$ cat src/rtl/ram_rd_streamer.sv
// Streams len words from a fixed-latency RAM starting at base_addr; out_valid trails start by 2+RD_LAT cycles.
// Reads are gated by buffer credit, so a stalled consumer throttles ram_re instead of dropping returned data.
module ram_rd_streamer #(
   parameter int WORDSZ    = 32,
   parameter int ADDRSZ    = 10,
   parameter int NWORDS    = 1024,
   parameter int LENSZ     = 11,
   parameter int RD_LAT    = 1,
   parameter int BUF_DEPTH = 4
) (
   input  logic              clk,
   input  logic              rst,
   input  logic              start,
   input  logic [ADDRSZ-1:0] base_addr,
   input  logic [LENSZ-1:0]  len,
   output logic              busy,
   output logic              done,
   output logic              ram_re,
   output logic [ADDRSZ-1:0] ram_raddr,
   input  logic [WORDSZ-1:0] ram_rdata,
   output logic              out_valid,
   output logic [WORDSZ-1:0] out_data,
   output logic              out_last,
   input  logic              out_ready
);

   localparam int PW = (BUF_DEPTH > 1) ? $clog2(BUF_DEPTH) : 1;
   localparam int CW = $clog2(BUF_DEPTH + 1);
   localparam int FW = $clog2(BUF_DEPTH + RD_LAT + 2) + 1;
   localparam logic [ADDRSZ-1:0] ADDR_LAST = ADDRSZ'(NWORDS - 1);
   localparam logic [PW-1:0]     PTR_LAST  = PW'(BUF_DEPTH - 1);

   typedef enum logic [1:0] {IDLE, ISSUE, DRAIN} state_t;
   state_t state, state_nx;

   logic [ADDRSZ-1:0] next_addr;
   logic [LENSZ-1:0]  remaining;
   logic              rd_last;
   logic [RD_LAT-1:0] tag_vld;
   logic [RD_LAT-1:0] tag_last;
   logic [WORDSZ:0]   buf_mem [BUF_DEPTH];
   logic [PW-1:0]     wr_ptr, rd_ptr;
   logic [CW-1:0]     occ;
   logic [FW-1:0]     committed;
   logic              push, pop, head_last;
   logic              issue, issue_last, job_go, job_end, zero_job;

   function automatic logic [ADDRSZ-1:0] addr_inc(input logic [ADDRSZ-1:0] a);
      return (a == ADDR_LAST) ? '0 : a + ADDRSZ'(1);
   endfunction

   function automatic logic [PW-1:0] ptr_inc(input logic [PW-1:0] p);
      return (p == PTR_LAST) ? '0 : p + PW'(1);
   endfunction

   assign push      = tag_vld[RD_LAT-1];
   assign out_valid = (occ != '0);
   assign pop       = out_valid & out_ready;
   assign head_last = buf_mem[rd_ptr][WORDSZ];
   assign out_last  = out_valid & head_last;
   assign out_data  = out_valid ? buf_mem[rd_ptr][WORDSZ-1:0] : '0;
   assign busy      = (state != IDLE);
   assign zero_job  = (state == IDLE) && start && (len == '0);

   // Slots already spoken for: reads in flight plus buffered words, less the one leaving this cycle.
   always_comb begin
      committed = FW'(occ) + FW'(ram_re);
      for (int i = 0; i < RD_LAT; i++) begin
         committed = committed + FW'(tag_vld[i]);
      end
      committed = committed - FW'(pop);
   end

   always_ff @(posedge clk or posedge rst) begin
      if (rst) state <= IDLE;
      else     state <= state_nx;
   end

   always_comb begin
      state_nx   = state;
      issue      = 1'b0;
      issue_last = 1'b0;
      job_go     = 1'b0;
      job_end    = 1'b0;
      case (state)
         IDLE: begin
            if (start && len != '0) begin
               job_go     = 1'b1;
               issue      = 1'b1;
               issue_last = (len == LENSZ'(1));
               state_nx   = ISSUE;
            end
         end
         ISSUE: begin
            if (remaining != '0 && committed < FW'(BUF_DEPTH)) begin
               issue      = 1'b1;
               issue_last = (remaining == LENSZ'(1));
            end
            if (remaining == '0 || issue_last) state_nx = DRAIN;
         end
         DRAIN: begin
            if (pop && head_last) begin
               job_end  = 1'b1;
               state_nx = IDLE;
            end
         end
         default: state_nx = IDLE;
      endcase
   end

   always_ff @(posedge clk or posedge rst) begin
      if (rst) begin
         ram_re    <= 1'b0;
         rd_last   <= 1'b0;
         ram_raddr <= '0;
         next_addr <= '0;
         remaining <= '0;
         done      <= 1'b0;
         tag_vld   <= '0;
         tag_last  <= '0;
      end else begin
         ram_re  <= issue;
         rd_last <= issue_last;
         done    <= job_end | zero_job;
         if (job_go) begin
            ram_raddr <= base_addr;
            next_addr <= addr_inc(base_addr);
            remaining <= len - LENSZ'(1);
         end else if (issue) begin
            ram_raddr <= next_addr;
            next_addr <= addr_inc(next_addr);
            remaining <= remaining - LENSZ'(1);
         end
         // Tag pipeline mirrors the RAM latency so the write lands when ram_rdata is valid.
         tag_vld[0]  <= ram_re;
         tag_last[0] <= rd_last;
         for (int i = 1; i < RD_LAT; i++) begin
            tag_vld[i]  <= tag_vld[i-1];
            tag_last[i] <= tag_last[i-1];
         end
      end
   end

   always_ff @(posedge clk or posedge rst) begin
      if (rst) begin
         wr_ptr <= '0;
         rd_ptr <= '0;
         occ    <= '0;
      end else begin
         if (push) wr_ptr <= ptr_inc(wr_ptr);
         if (pop)  rd_ptr <= ptr_inc(rd_ptr);
         case ({push, pop})
            2'b10:   occ <= occ + CW'(1);
            2'b01:   occ <= occ - CW'(1);
            default: occ <= occ;
         endcase
      end
   end

   always_ff @(posedge clk) begin
      if (push) buf_mem[wr_ptr] <= {tag_last[RD_LAT-1], ram_rdata};
   end

endmodule

$ cat config.mk
export PLATFORM = ihp-sg13g2
export DESIGN_NAME = ram_rd_streamer
export DESIGN_NICKNAME = d
export VERILOG_FILES = /design/src/rtl/ram_rd_streamer.sv
export SDC_FILE = /design/constraint.sdc
export NUM_CORES = 1
export LEC_CHECK = 0
export BUFFER_PORTS_ARGS = -buffer_cell sg13g2_buf_2
export CAP_MARGIN = 20
export CELL_PAD_IN_SITES_DETAIL_PLACEMENT = 2
export CELL_PAD_IN_SITES_GLOBAL_PLACEMENT = 2
export CORE_MARGIN = 24
export CORE_UTILIZATION = 43
export CTS_CLUSTER_SIZE = 8
export DETAILED_ROUTE_END_ITERATION = 7
export PLACE_DENSITY_LB_ADDON = 0.1
export SLEW_MARGIN = 20
export SYNTH_ARGS = -nofsm -noshare
export SYNTH_HDL_FRONTEND = slang
export SYNTH_SLANG_ARGS = --single-unit
$ cat constraint.sdc
create_clock -name clk -period 1.5 [get_ports clk]
set_input_delay 0.075 -clock clk [delete_from_list [all_inputs] [get_ports clk]]
set_output_delay 0.075 -clock clk [all_outputs]
set_load 0.01 [all_outputs]
==> results.cfg <==
[finish]
mostFrequentLayoutCell = sg13g2_dfrbpq_1
layout-area-overhead-vs-synth_pct = 30.2
seq_area_sq_um = 8670
n_fill_cell = 1941
commonest_non_fill_non_tap_cells_in_the_layout = 176 x sg13g2_dfrbpq_1, 132 x sg13g2_mux2_1, 132 x sg13g2_tiehi
multi_input_comb_area_sq_um = 6490
antenna_cells = 0
finish.net_count = 1134
drive_gt1_share_pct = 18.9
fin_util_pct = 58.0

[grt]
grt_remaining_overflow = 0
grt_pass1_vias = 7396
global_route.usage.total_pct = 8.35
first_pass_grt_wire_length_mm = 55.6
grt_start_max_net_pins = 17
antenna_found_initial = 0

[synthesis]
netlist_area_sq_um = 15800
yosysSeqAreaShare_pct = 55.0
yosys_warnings = 1
synth_seq_cells = 177
synthCells = 694
syn-mean-instance-area_sq_um = 22.7
synthDistinctLibCells = 37

[timing]
setup_ws_ns = 0.0708
worst_pin_slew_ns = 0.439
slew_violations = 0
hold_slack_ns = 0.0238
fanout_violations = 1
fin_worst_skew_ns = 0.00448
final_period_demand_of_the_worst_path_ns = 1.43
max_freq_mhz = 700
post-route-period-util_pct = 95.3
worst_slew_margin_rel_pct = 82.5
timing.final.hold_violations = 0
finalSetupViolations = 0

[clock_network]
tritoncts_num_sinks = 177
clk_pin_slew_ns = 0.03
cts_made_buffers = 49
clk_root_buffer_cell = sg13g2_buf_8
htreeDepth = 5
worst_skew_pair.late_latency_ns = 0.37
cts_tree = done
clockBufferDepth = 3

[placement]
io_buffer_count = 103
routabilityCongestion = 0.519
dpl.hpwl_mm = 25.6
dp_worst_setup_slack_ns = -0.0182

[setup_path]
path_cells = dlygate4sd3_1 -> buf_2 -> nor4_1 -> buf_1 -> nand2_1 -> nor2_1 -> nand2b_1 -> nand3_1 -> dlygate4sd3_1 -> o21ai_1
setup.reg_to_reg.worst_slack_ns = 0.09
kind_of_start_point_of_the_critical_path = input port
endpoint = remaining[10]
worst-path-max-fanout = 4
r2r-start = push
cpPeakStageDelay_ns = 0.37
critPathCaptureType = flip-flop
crit_type = input port to flip-flop
worst-endpoint-required_ns = 1.75
cp_data_arrival_time_ns = 1.68
cp_launch_point = len[4]
crit_slowest_cell = sg13g2_dlygate4sd3_1
reg2reg_depth = 8
reg2reg_to = ram_raddr[6]
path_common_cell = sg13g2_dlygate4sd3_1

[die]
die_area_sq_um = 57300
die_width_um = 239
initial_utilization_pct = 44.5
io_pins = 104
taps = 0
fp.coreArea_sq_um = 35400
fp-row-count = 49
die_h_um = 239

[drt]
route.detailed.wl_per_inst_um = 33.1
detail_route.vias_per_cell = 5.98
drt_iter0_drc = 253
detailedRoute.firstPassIterationCount = 4
num_vias = 6523
wl_mm = 36.1
remaining_antenna_violation_count_after_routing = 0
remaining_drc_errors = 0

[power]
power.density_nw_per_um2 = 1120
power_mw = 23.0
power.ir.vdd_worst_mv = 14.2
total_leakage_power_nw = 1080

[run_status]
failed_checks = fanout limit
status = finished, violations left

[run]
maxCapViolations = 0

[hold_path]
hold_path.class = input port to flip-flop
timing.hold.worst.start = len[2]
per-stage QoR:
stage               std cells  TNS [ns]  cell area [sq um]
floorplan                 825         0              16700
global placement          957         0              17900
detailed placement        957   -0.0275              17900
CTS                      1076         0              20400
global route             1090    -0.116              20500
finish                   1090         0              20500
layer usage:
| metal | track usage (%) | vias up | routed length, um |
|---|---|---|---|
| Metal1 | - | 3335 | - |
| Metal2 | 22.3 | 3128 | 20900 |
| Metal3 | 12.2 | 60 | 14600 |
| Metal4 | 0 | 0 | 522 |
| Metal5 | 0 | - | 0 |
worst min path at each step:
| stage | end | slack (ns) | cells after the start |
|---|---|---|---|
| floorplan | remaining[10] | 0.17 | 2 |
| global placement | tag_last | 0.19 | 0 |
| detailed placement | tag_last | 0.19 | 0 |
| CTS | remaining[3] | 0.001 | 4 |
| global route | remaining[3] | 0.003 | 4 |
| finish | remaining[3] | 0.02 | 4 |
cells by family after synthesis:
logic type	count (synthesis)	synth area share [%]
compound gates	60	3.79
xor+xnor	22	2.03
flops	177	55.0
buf+inv	70	3.82
simple gates	199	12.1
mux	165	23.2
other cells	1	0.0461
where the power goes:
part | internal (mW) | switching, mW
registers | 9.55 | 1.02
logic | 4.42 | 3.28
clock network | 3.19 | 1.57
cells in the mapped netlist (all sizes together):
cell / number / area share, %
and2: 38 / 2.2
and3: 3 / 0.24
mux2: 132 / 15
o21ai: 17 / 0.98
nand2: 34 / 1.6
or3: 3 / 0.25
nand4: 9 / 0.62
a22oi: 13 / 0.90
nor2: 15 / 0.71
nor3: 20 / 1.2
a21o: 5 / 0.40
or2: 3 / 0.17
xor2: 7 / 0.64
a21oi: 23 / 1.3
nand3b: 9 / 0.73
nand3: 23 / 1.3
a221oi: 2 / 0.18
inv: 13 / 0.45
tiehi: 1 / 0.046
or4: 4 / 0.37
nor2b: 9 / 0.54
xnor2: 15 / 1.4
nand2b: 10 / 0.61
dfrbpq: 177 / 55
buf: 57 / 3.4
nor4: 15 / 1.2
mux4: 33 / 8.0
and4: 4 / 0.37
state kept, by name, summed over array words and instances (netlist names):
name       count
buf_mem      132
remaining     11
next_addr     10
ram_raddr     10
occ            3
rd_ptr         2
state          2
wr_ptr         2
done           1
push           1
ram_re         1
rd_last        1
tag_last       1
final cells by class:
cell class	instances	share of cell area (%)
multi-input cells	446	31.6
clock inverters	15	0.398
clock buffers	49	7.33
flip-flops and latches	177	42.3
tie cells	132	4.67
repair buffers	258	13.3
inverters	13	0.345
worst max-delay path, delay by kind of cell:
family / cells / cell delay [ns]
compound gates: 1 / 0.05
buf+inv: 4 / 0.95
simple gates: 5 / 0.60
what timing repair did:
action	4_1_cts	5_1_grt
hold buffers	51	0
endpoints found under the setup margin	42	54
setup buffers	4	14
pin swaps	3	7
gates resized for setup	11	11
endpoints found under the hold margin	152	0
Note: power is estimated with default switching activity, not from simulation.
